### config.mk
export PLATFORM = ihp-sg13g2
export DESIGN_NAME = key_mode_ctrl
export DESIGN_NICKNAME = d
export VERILOG_FILES = /design/src/rtl/key_mode_ctrl.sv
export SDC_FILE = /design/constraint.sdc
export NUM_CORES = 1
export LEC_CHECK = 0
export BUFFER_PORTS_ARGS = -buffer_cell sg13g2_buf_2
export CAP_MARGIN = 20
export CORE_MARGIN = 24
export CORE_UTILIZATION = 55
export DETAILED_ROUTE_END_ITERATION = 12
export GPL_ROUTABILITY_DRIVEN = 0
export PLACE_DENSITY = 0.75
export SYNTH_ARGS = -nofsm -noshare
export SYNTH_HDL_FRONTEND = slang
export SYNTH_SLANG_ARGS = --single-unit
### constraint.sdc
create_clock -name i_clk -period 5.75 [get_ports i_clk]
set_clock_uncertainty 0.05 [all_clocks]
set_input_delay 0.2875 -clock i_clk [delete_from_list [all_inputs] [get_ports i_clk]]
set_output_delay 0.2875 -clock i_clk [all_outputs]
set_load 0.02 [all_outputs]
### src/rtl/key_mode_ctrl.sv
// Two-key mode selector: synchronizes and debounces the UP/DOWN push-buttons,
// turns each press into one step (plus auto-repeat while held) and keeps a
// 2-bit wrap-around mode register with a one-cycle change strobe.
module key_mode_ctrl #(
   parameter int unsigned DEB_CYCLES    = 1_000_000,
   parameter int unsigned HOLD_CYCLES   = 50_000_000,
   parameter int unsigned REPEAT_CYCLES = 12_500_000
) (
   input  logic       i_clk,
   input  logic       i_rst,
   input  logic [1:0] i_key_n,
   output logic [1:0] o_mode_sw,
   output logic       o_mode_chg,
   output logic [1:0] o_key_level
);

   localparam logic [31:0] DebLast  = 32'(DEB_CYCLES - 1);
   localparam logic [31:0] HoldLast = 32'(HOLD_CYCLES - 1);
   localparam logic [31:0] RepLast  = 32'(REPEAT_CYCLES - 1);

   localparam logic [1:0] StIdle   = 2'd0;
   localparam logic [1:0] StHold   = 2'd1;
   localparam logic [1:0] StRepeat = 2'd2;

   logic [1:0] r_sync1;
   logic [1:0] r_sync2;
   logic [1:0] w_synced;
   logic [1:0] w_key_level;
   logic [1:0] w_step;
   logic [1:0] r_mode_sw;
   logic [1:0] w_mode_d;
   logic       r_mode_chg;

   // Two-flop synchronizer; flops idle at 1 so a held key is seen as a fresh press after reset.
   always_ff @(posedge i_clk or posedge i_rst) begin
      if (i_rst) begin
         r_sync1 <= 2'b11;
         r_sync2 <= 2'b11;
      end else begin
         r_sync1 <= i_key_n;
         r_sync2 <= r_sync1;
      end
   end

   assign w_synced = ~r_sync2;

   for (genvar k = 0; k < 2; k++) begin : g_key
      logic [31:0] r_deb_cnt;
      logic        r_level;
      logic [1:0]  r_state;
      logic [1:0]  w_state_d;
      logic [31:0] r_timer;
      logic [31:0] w_timer_d;
      logic        w_step_k;

      // Debounce: level flips only after DEB_CYCLES consecutive disagreeing samples.
      always_ff @(posedge i_clk or posedge i_rst) begin
         if (i_rst) begin
            r_deb_cnt <= '0;
            r_level   <= 1'b0;
         end else if (w_synced[k] == r_level) begin
            r_deb_cnt <= '0;
         end else if (r_deb_cnt == DebLast) begin
            r_deb_cnt <= '0;
            r_level   <= ~r_level;
         end else begin
            r_deb_cnt <= r_deb_cnt + 32'd1;
         end
      end

      // Press / hold / repeat sequencing; IDLE with level high can only follow a rising level.
      always_comb begin
         w_state_d = r_state;
         w_timer_d = r_timer;
         w_step_k  = 1'b0;
         if (!r_level) begin
            w_state_d = StIdle;
            w_timer_d = '0;
         end else begin
            case (r_state)
               StIdle: begin
                  w_step_k  = 1'b1;
                  w_state_d = StHold;
                  w_timer_d = '0;
               end
               StHold: begin
                  if (r_timer == HoldLast) begin
                     w_step_k  = 1'b1;
                     w_state_d = StRepeat;
                     w_timer_d = '0;
                  end else begin
                     w_timer_d = r_timer + 32'd1;
                  end
               end
               StRepeat: begin
                  if (r_timer == RepLast) begin
                     w_step_k  = 1'b1;
                     w_timer_d = '0;
                  end else begin
                     w_timer_d = r_timer + 32'd1;
                  end
               end
               default: begin
                  w_state_d = StIdle;
                  w_timer_d = '0;
               end
            endcase
         end
      end

      // FSM state and timer registers.
      always_ff @(posedge i_clk or posedge i_rst) begin
         if (i_rst) begin
            r_state <= StIdle;
            r_timer <= '0;
         end else begin
            r_state <= w_state_d;
            r_timer <= w_timer_d;
         end
      end

      assign w_key_level[k] = r_level;
      assign w_step[k]      = w_step_k;
   end

   // Next mode: UP increments, DOWN decrements, both together force 00.
   always_comb begin
      w_mode_d = r_mode_sw;
      case (w_step)
         2'b01:   w_mode_d = r_mode_sw + 2'd1;
         2'b10:   w_mode_d = r_mode_sw - 2'd1;
         2'b11:   w_mode_d = 2'b00;
         default: w_mode_d = r_mode_sw;
      endcase
   end

   // Mode register with a strobe that fires only on an actual value change.
   always_ff @(posedge i_clk or posedge i_rst) begin
      if (i_rst) begin
         r_mode_sw  <= 2'b00;
         r_mode_chg <= 1'b0;
      end else begin
         r_mode_sw  <= w_mode_d;
         r_mode_chg <= (w_mode_d != r_mode_sw);
      end
   end

   assign o_mode_sw   = r_mode_sw;
   assign o_mode_chg  = r_mode_chg;
   assign o_key_level = w_key_level;

endmodule

==> impl_metrics.tcl, run 1 <==
set metrics [dict create \
    place_area_mm2 0.0127 \
    die_h_um 200 \
    status "complete, but fails checks" \
    start_util 0.567 \
    clockBufferDepth 3 \
    portBuffers 8 \
    p_leak_uw 0.586 \
    synth_top_cell_by_area "dfrbpq_1" \
    swShare 0.145 \
    cts_resized 0 \
    crit_type "reg -> reg" \
    dieArea_mm2 0.0398 \
    core-area_mm2 0.0223 \
    arrival_ps 2000 \
    cap_violations 0 \
    gr-total-overflow 0 \
    dp_hpwl_um 12600 \
    drt-total-wl_um 18400 \
    wl_per_cell_um 23.1 \
    drive_above_1_share 0.0789 \
    rsz0062_at_grt "no" \
    fin_setup_tns_ps 0 \
    htreeDepth 5 \
    drv_fanout 1 \
    cts.sinks 141 \
    dr_total_vias 5050 \
    finalSetupViolations 0 \
    antenna_left 0 \
    p_sw_uw 367 \
    intPower_uw 2170 \
    grt_use_total 0.0650 \
    grt_pass1_vias 5151 \
    fin_area_mm2 0.0143 \
    routed_via_density 6.33 \
    vdd_ir_drop_max_v 0.00278 \
    ys_top_cells_by_area "dfrbpq_1, nor2_1, xor2_1" \
    critical_path.max_fanout 7 \
    die_x_um 200 \
    nets 791 \
    clkPwrFrac 0.464 \
    row_count 39 \
    tap_cells 0 \
    cts-buffers-inserted 49 \
    syn_to_final_growth_pct 13.1 \
    combPwrFrac 0.010 \
    cellPowerDensity_mw_per_mm2 177 \
    cts_tree "built" \
    antenna_cells 0 \
    fmax_ghz 0.554 \
    synth_area_per_cell_um2 17.4 \
    ys_seq_area_frac 0.546 \
    place_inst 734 \
    ys_warn_count 1 \
    worst_setup_path_end_kind "register" \
    syn_nets 730 \
    drc 0 \
    maxSlewViolCount 0 \
    grt_pass1_wl_um 31400 \
    seqPwrFrac 0.527 \
    finalCritPeriodShare 0.314 \
    failed_checks "max-fanout violations" \
    hold_viol 0 \
    drtPass1Iterations 4 \
    grt_max_degree 17 \
    ys_ff_latch 141 \
    crit_required_ps 5940 \
    nFillCells 1053 \
    ys_types 28 \
    maxSlewHeadroom 0.836 \
    clock_latency_ps 370 \
    clkTransAtPathRegs_ps 20 \
    min_period_ps 1800 \
    synth_top_area_share 0.546 \
    ctsRootBufferMaster "buf_8" \
    postCtsSetupRepairBufs 0 \
    syn_area_mm2 0.0126 \
    worst_setup_path_start_kind "register" \
    drt-initial-drc-count 267 \
    antenna_found_initial 0 \
    holdCritPathClass "in -> async" \
    stdcell_count 798 \
    synthCells 726 \
    io_pins 9 \
    tightest_slew_ps 411 \
]
## worst paths after layout
path                                startpoint                     end  slack (ps)  cells past startpoint
hold reg to reg                     r_sync1[1]              r_sync2[1]         150                      0
setup reg to reg           g_key[1].r_timer[0]    g_key[1].r_timer[24]        3950                      7
max in group asynchronous                i_rst    g_key[0].r_timer[26]        4310                      7
hold / removal                           i_rst  g_key[1].r_deb_cnt[19]          90                      2
setup / recovery           g_key[1].r_timer[0]    g_key[1].r_timer[24]        3950                      7
min in group i_clk                  r_sync1[1]              r_sync2[1]         150                      0
## cell usage after synthesis
| cell type | number |
|---|---|
| a21o_1 | 2 |
| a21oi_1 | 9 |
| and2_1 | 7 |
| and3_1 | 3 |
| and4_1 | 12 |
| buf_1 | 32 |
| buf_2 | 1 |
| buf_8 | 1 |
| dfrbpq_1 | 141 |
| inv_1 | 29 |
| mux2_1 | 3 |
| nand2_1 | 51 |
| nand2b_1 | 6 |
| nand3_1 | 36 |
| nand3b_1 | 1 |
| nand4_1 | 36 |
| nor2_1 | 157 |
| nor2b_1 | 17 |
| nor2b_2 | 1 |
| nor3_1 | 14 |
| nor3_2 | 4 |
| nor4_1 | 20 |
| nor4_2 | 1 |
| o21ai_1 | 10 |
| or2_1 | 5 |
| or4_1 | 2 |
| xnor2_1 | 59 |
| xor2_1 | 66 |
## cells in the final DEF (no fill, tap or decap), types with 5 or more instances in the layout
cell and instances:
buf_1 34, nor4_1 20, xor2_1 66, buf_16 16
or2_1 5, nand2b_1 6, buf_8 33, dfrbpq_1 141
nand2_1 51, a21oi_1 9, and4_1 12, nor2b_1 17
nor3_1 14, nand3_1 36, nand4_1 36, buf_2 8
inv_1 42, o21ai_1 10, xnor2_1 59, nor2_1 157
and2_1 7
## flip-flops by register name, indices dropped and copies added, names as in the netlist
signal,cells
g_key.r_deb_cnt,64
g_key.r_level,2
g_key.r_state,4
g_key.r_timer,64
o_mode_chg,1
o_mode_sw,2
r_sync1,2
r_sync2,2
## power by group through the flow
stage	Clock, µW	Sequential [µW]	Combinational, µW
4_1_cts	1190	1340	25.4
3_5_place_dp	0	1350	24.3
3_3_place_gp	0	1350	23.5
5_1_grt	1240	1340	27.9
6_report	1180	1340	24.8
2_1_floorplan	0	1350	15.7
## worst max-delay path, cell delays in order, from the launching register on
cell and delay (ps):
dfrbpq_1 220, and4_1 250, nand4_1 270, nor4_2 300, nor2b_2 240, nand4_1 160
xor2_1 130, nor2_1 60
## layout make-up
cell class	count	area (µm²)	share of cell area
timing repair buffer	44	352	0.0246
inverter	29	158	0.0110
clock buffer	49	1500	0.105
sequential	141	6910	0.483
multi-input combinational	522	5310	0.371
clock inverter	13	70.8	0.00495
## repair_timing
action                                  CTS  global route
endpoints found under the setup margin    0             0
hold buffers                              2             0
hold endpoints to repair                  2             0
## cells by family after synthesis
kind of cell | count (synthesis) | share of synthesized area
xor+xnor | 125 | 0.144
flops | 141 | 0.546
mux | 3 | 0.00431
simple gates | 373 | 0.257
compound gates | 21 | 0.0156
buf+inv | 63 | 0.0334
## metal layers
layer   part of all wire  wire, µm  track usage
Metal2              0.57     10600        0.181
Metal3              0.40      7290       0.0897
Metal4             0.027       504            0
Metal5            0.0016        29            0
## stage by stage
step            util  worst slack, ps  hold WS, ps  total power (µW)
6_report       0.642             3950         87.9              2540
2_1_floorplan      -             2800          134              1370
5_1_grt        0.642             3800         55.0              2600
4_1_cts        0.642             3950         77.6              2550
3_3_place_gp   0.570             4000          144              1370
3_5_place_dp   0.570             3930          142              1370
Note: power is estimated with default switching activity, not from simulation.
==> run 2, diff against run 1 <==
--- a/config.mk
+++ b/config.mk
@@ -5,13 +5,14 @@
 export SDC_FILE = /design/constraint.sdc
 export NUM_CORES = 1
 export LEC_CHECK = 0
+export ABC_AREA = 1
 export BUFFER_PORTS_ARGS = -buffer_cell sg13g2_buf_2
 export CAP_MARGIN = 20
 export CORE_MARGIN = 24
 export CORE_UTILIZATION = 55
 export DETAILED_ROUTE_END_ITERATION = 12
 export GPL_ROUTABILITY_DRIVEN = 0
-export PLACE_DENSITY = 0.75
+export PLACE_DENSITY = 0.78
 export SYNTH_ARGS = -nofsm -noshare
 export SYNTH_HDL_FRONTEND = slang
 export SYNTH_SLANG_ARGS = --single-unit
==> constraint.sdc (replaced) <==
create_clock -name i_clk -period 1.5 [get_ports i_clk]
set_clock_uncertainty 0.05 [all_clocks]
set_input_delay 0.075 -clock i_clk [delete_from_list [all_inputs] [get_ports i_clk]]
set_output_delay 0.075 -clock i_clk [all_outputs]
set_load 0.02 [all_outputs]
==> impl_metrics.tcl, run 2 <==
set metrics [dict create \
    cp-startpoint "g_key[0].r_deb_cnt[2]" \
    clock_latency_ps 370 \
    cts_tree "built" \
    stdcell_count 1113 \
    r2r-start "g_key[0].r_deb_cnt[2]" \
    grt_pass1_vias 6443 \
    gr-total-overflow 0 \
    cts.sinks 141 \
    synthFlopType "dfrbpq_1" \
    drc 0 \
    ys_seq_area_frac 0.571 \
    clkPwrFrac 0.466 \
    drtPass1Iterations 4 \
    fmax_ghz 0.456 \
    failed_checks "max-fanout violations, negative setup slack" \
    layout_setup_ws_ps -695 \
    worst_setup_path_start_kind "register" \
    arrival_ps 2390 \
    min_from "i_key_n[0]" \
    maxSlewHeadroom 0.813 \
    start_util 0.569 \
    die_h_um 196 \
    p_sw_uw 1460 \
    seqPwrFrac 0.523 \
    combPwrFrac 0.012 \
    grt_max_degree 17 \
    clockBufferDepth 3 \
    drv_fanout 1 \
    crit_required_ps 1690 \
    grt_use_total 0.0828 \
    layout_commonest_cell "buf_1" \
    antenna_left 0 \
    cellPowerDensity_mw_per_mm2 591 \
    yosysMostFrequentCell "nor2_1" \
    cap_violations 0 \
    core-area_mm2 0.0212 \
    status "complete, but fails checks" \
    portBuffers 8 \
    maxSlewViolCount 0 \
    critical_path.max_fanout 7 \
    dp_hpwl_um 15400 \
    cts-buffers-inserted 49 \
    ys_types 25 \
    hold_viol 0 \
    ys_top_cells_by_area "dfrbpq_1, nor2_1, nor3_1" \
    die_x_um 196 \
    place_inst 981 \
    antenna_cells 0 \
    clkTransAtPathRegs_ps 30 \
    fin_setup_tns_ps -28450 \
    dr_total_vias 6506 \
    nets 1106 \
    post_synth_most_frequent_cells "nor2_1, dfrbpq_1, inv_1" \
    synth_area_per_cell_um2 15.5 \
    intPower_uw 8320 \
    reg.largest.list "g_key.r_deb_cnt: 64 flops, g_key.r_timer: 64 flops, g_key.r_state: 4 flops" \
    crit_type "reg -> reg" \
    syn_area_mm2 0.0121 \
    row_count 38 \
    io_pins 9 \
    syn_nets 782 \
    min_period_ps 2190 \
    swShare 0.149 \
    synth_top_area_share 0.571 \
    syn_to_final_growth_pct 36.9 \
    ctsRootBufferMaster "buf_8" \
    synthCells 778 \
    ys_warn_count 1 \
    worst_setup_path_end_kind "register" \
    final_cell_mix "buf_1, dfrbpq_1, nor2_1, inv_1, nor3_1" \
    rsz0062_at_grt "yes" \
    synth_top_cell_by_area "dfrbpq_1" \
    tightest_slew_ps 469 \
    worst_hold_slack_ps 122 \
    wl_per_cell_um 21.9 \
    p_leak_uw 0.423 \
    drive_above_1_share 0.251 \
    htreeDepth 5 \
    drt-total-wl_um 24400 \
    antenna_found_initial 0 \
    tap_cells 0 \
    holdCritPathClass "in -> reg" \
    ys_ff_latch 141 \
    dieArea_mm2 0.0385 \
    p_total_uw 9780 \
    drt-initial-drc-count 346 \
    finalSetupViolations 75 \
    routed_via_density 5.85 \
    vdd_ir_drop_max_v 0.00661 \
    grt_pass1_wl_um 38500 \
    finalCritPeriodShare 1.46 \
]
-- run 2: metal layers --
metal / GRT usage / part of all wire / routed length, µm
Metal2: 0.232 / 0.58 / 14200
Metal5: 0 / 0.0013 / 32
Metal4: 0.000914 / 0.050 / 1210
Metal3: 0.112 / 0.37 / 8940
-- run 2: layout make-up --
cell class	count	area, µm²
multi-input combinational	496	5030
clock buffer	49	1500
fill	810	4680
inverter	132	769
sequential	141	6920
clock inverter	13	70.8
timing repair buffer	282	2250
-- run 2: critical path: stages, from the launching register on --
cell and delay, ps:
dfrbpq_1 180, nand3_1 150, nor3_2 110, buf_1 100, buf_1 70, buf_1 60
buf_1 70, buf_1 70, buf_1 60, buf_1 70, buf_1 70, buf_1 70
buf_1 70, buf_1 70, buf_1 70, buf_1 70, buf_1 70, buf_1 70
buf_2 90, nand2_2 80, inv_4 50, nand2_2 80, nand2_2 130, nor3_1 90
-- run 2: kinds of logic after synthesis --
logic type      count (synthesis)  synth area share
mux                             2           0.00300
flops                         141             0.571
xor+xnor                        4           0.00480
simple gates                  465             0.337
compound gates                 25            0.0191
buf+inv                       141            0.0648
-- run 2: per-stage QoR --
stage / cell area (µm²) / util / setup WS (ps)
after detailed placement: 13700 / 0.644 / -571
after CTS: 16000 / 0.754 / -583
final: 16600 / 0.780 / -695
after global routing: 16600 / 0.780 / -851
after global placement: 13700 / 0.644 / -440
after floorplan: 12200 / - / -654
-- run 2: timing repair --
item                                   CTS  global route
resized for setup                       53           130
setup endpoints to repair               67            94
endpoints found under the hold margin    4             0
setup buffers                           87            87
pin swaps                               19            54
hold buffers                             3             0
-- run 2: power groups by stage --
stage,logic [µW],registers [µW],clock network [µW]
after floorplan,56.4,5150,0
after global placement,98.2,5150,0
after detailed placement,103,5150,0
after CTS,111,5110,4580
after global routing,127,5110,4810
final,114,5110,4560
-- run 2: worst paths after layout --
| check | to | slack, ps | cells past startpoint |
|---|---|---|---|
| max | g_key[0].r_deb_cnt[17] | -690 | 23 |
| min | r_sync1[0] | 120 | 3 |
| max reg2reg | g_key[0].r_deb_cnt[17] | -690 | 23 |
| min reg2reg | r_sync2[1] | 150 | 0 |
| max in group asynchronous | g_key[1].r_timer[2] | 620 | 5 |
| min in group asynchronous | g_key[0].r_deb_cnt[15] | 380 | 4 |
==> run 3, diff against run 2 <==
--- a/config.mk
+++ b/config.mk
@@ -5,7 +5,6 @@
 export SDC_FILE = /design/constraint.sdc
 export NUM_CORES = 1
 export LEC_CHECK = 0
-export ABC_AREA = 1
 export BUFFER_PORTS_ARGS = -buffer_cell sg13g2_buf_2
 export CAP_MARGIN = 20
 export CORE_MARGIN = 24
==> impl_metrics.tcl, run 3 (synthesis gave the netlist of run 1 again) <==
set metrics [dict create \
    drive_above_1_share 0.123 \
    tightest_slew_ps 322 \
    multiInputGateArea_mm2 0.00542 \
    dp_hpwl_um 14000 \
    critical_path.max_fanout 5 \
    dr_total_vias 5432 \
    min_period_ps 1460 \
    portBuffers 8 \
    grt_use_total 0.0690 \
    tap_cells 0 \
    start_util 0.567 \
    reg.largest.list "g_key.r_deb_cnt: 64 flops, g_key.r_timer: 64 flops, g_key.r_state: 4 flops" \
    cellPowerDensity_mw_per_mm2 647 \
    finalSetupViolations 0 \
    dieArea_mm2 0.0398 \
    nFillCells 977 \
    cp-startpoint "g_key[0].r_deb_cnt[0]" \
    htreeDepth 5 \
    r2r-end "g_key[0].r_deb_cnt[23]" \
    status "complete, but fails checks" \
    clock_latency_ps 370 \
    fin_area_mm2 0.0151 \
    place_area_mm2 0.0131 \
    drtPass1Iterations 4 \
    die_x_um 200 \
    final_cell_mix "nor2_1, dfrbpq_1, buf_1, xor2_1, xnor2_1" \
    reg2regPathDepth 7 \
    die_h_um 200 \
    grt_max_degree 17 \
    drc 0 \
    clkTransAtPathRegs_ps 30 \
    place_ws_ps 14.3 \
    arrival_ps 1660 \
    stdcell_count 879 \
    cap_violations 0 \
    antenna_left 0 \
    maxSlewHeadroom 0.872 \
    place_inst 787 \
    rrSetupSlack_ps 40 \
    drt-initial-drc-count 323 \
    layout_setup_ws_ps 36.6 \
    grt_pass1_vias 5481 \
    crit_type "reg -> reg" \
    syn_to_final_growth_pct 19.2 \
    nets 872 \
    rsz0062_at_grt "yes" \
    clockBufferDepth 3 \
    utilization 0.676 \
    io_pins 9 \
    row_count 39 \
    vdd_ir_drop_max_v 0.00599 \
    failed_checks "max-fanout violations" \
    layout_commonest_cell "nor2_1" \
    holdCritPathClass "in -> async" \
    wl_per_cell_um 22.8 \
    fin_setup_tns_ps 0 \
    grt_pass1_wl_um 33000 \
    p_leak_uw 0.554 \
    maxSlewViolCount 0 \
    drt-total-wl_um 20100 \
    routed_via_density 6.18 \
    cts.sinks 141 \
    crit_required_ps 1690 \
    cts_tree "built" \
    gr-total-overflow 0 \
    ctsRootBufferMaster "buf_8" \
    antenna_found_initial 0 \
    cts-buffers-inserted 49 \
    fmax_ghz 0.683 \
    worst_setup_path_start_kind "register" \
    antenna_cells 0 \
    hold_viol 0 \
    r2r-start "g_key[0].r_deb_cnt[0]" \
    drv_fanout 1 \
    worst_setup_path_end_kind "register" \
    register_area_mm2 0.00693 \
    finalCritPeriodShare 0.976 \
    core-area_mm2 0.0223 \
]
## run 3: metrics by stage
| stage | hold slack, ps | total power (µW) |
|---|---|---|
| 2_1_floorplan | 75.8 | 5220 |
| 3_3_place_gp | 135 | 5250 |
| 3_5_place_dp | 136 | 5260 |
| 4_1_cts | 7.57 | 9780 |
| 5_1_grt | 16.3 | 9990 |
| 6_report | 8.28 | 9750 |
## run 3: final cells by class
| class | instances | area share |
|---|---|---|
| multi-input cells | 522 | 0.360 |
| flip-flops and latches | 141 | 0.460 |
| repair buffers | 125 | 0.0653 |
| clock inverters | 13 | 0.00470 |
| clock buffers | 49 | 0.0998 |
| inverters | 29 | 0.0108 |
## run 3: layer usage
layer   global-route usage  routed length [µm]  vias up
Metal3              0.0913                7580      135
Metal5                   0                   0        -
Metal2               0.197               11700     2491
Metal4            0.000337                 746        0
Metal1                   -                   -     2806
## run 3: power breakdown
part	switching, µW	internal [µW]	total, µW
registers	9.25	5110	5120
clock network	1350	3180	4530
logic	75.4	27.6	103
total	1430	8320	9750
## run 3: how the worst max path moves through the flow
stage / slack, ps / to
floorplan: -30 / g_key[0].r_timer[21]
global placement: 70 / o_mode_sw[0]
detailed placement: 10 / g_key[1].r_timer[31]
CTS: 4 / g_key[1].r_timer[24]
global route: -50 / g_key[0].r_deb_cnt[23]
finish: 40 / g_key[0].r_deb_cnt[23]
## run 3: what timing repair did
action                                 4_1_cts  5_1_grt
setup buffers                                1       27
resized for setup                            1       32
setup endpoints to repair                    1       66
pin swaps                                    1       31
hold buffers                                 2        0
cloned                                       0        0
endpoints found under the hold margin        2        0
## run 3: critical path, stage by stage (launching register included)
cell and delay (ps):
dfrbpq_1 220, nand4_1 200, nor3_2 160, and4_1 210
nor2b_2 160, nand4_1 160, xor2_1 130, nor2_1 60
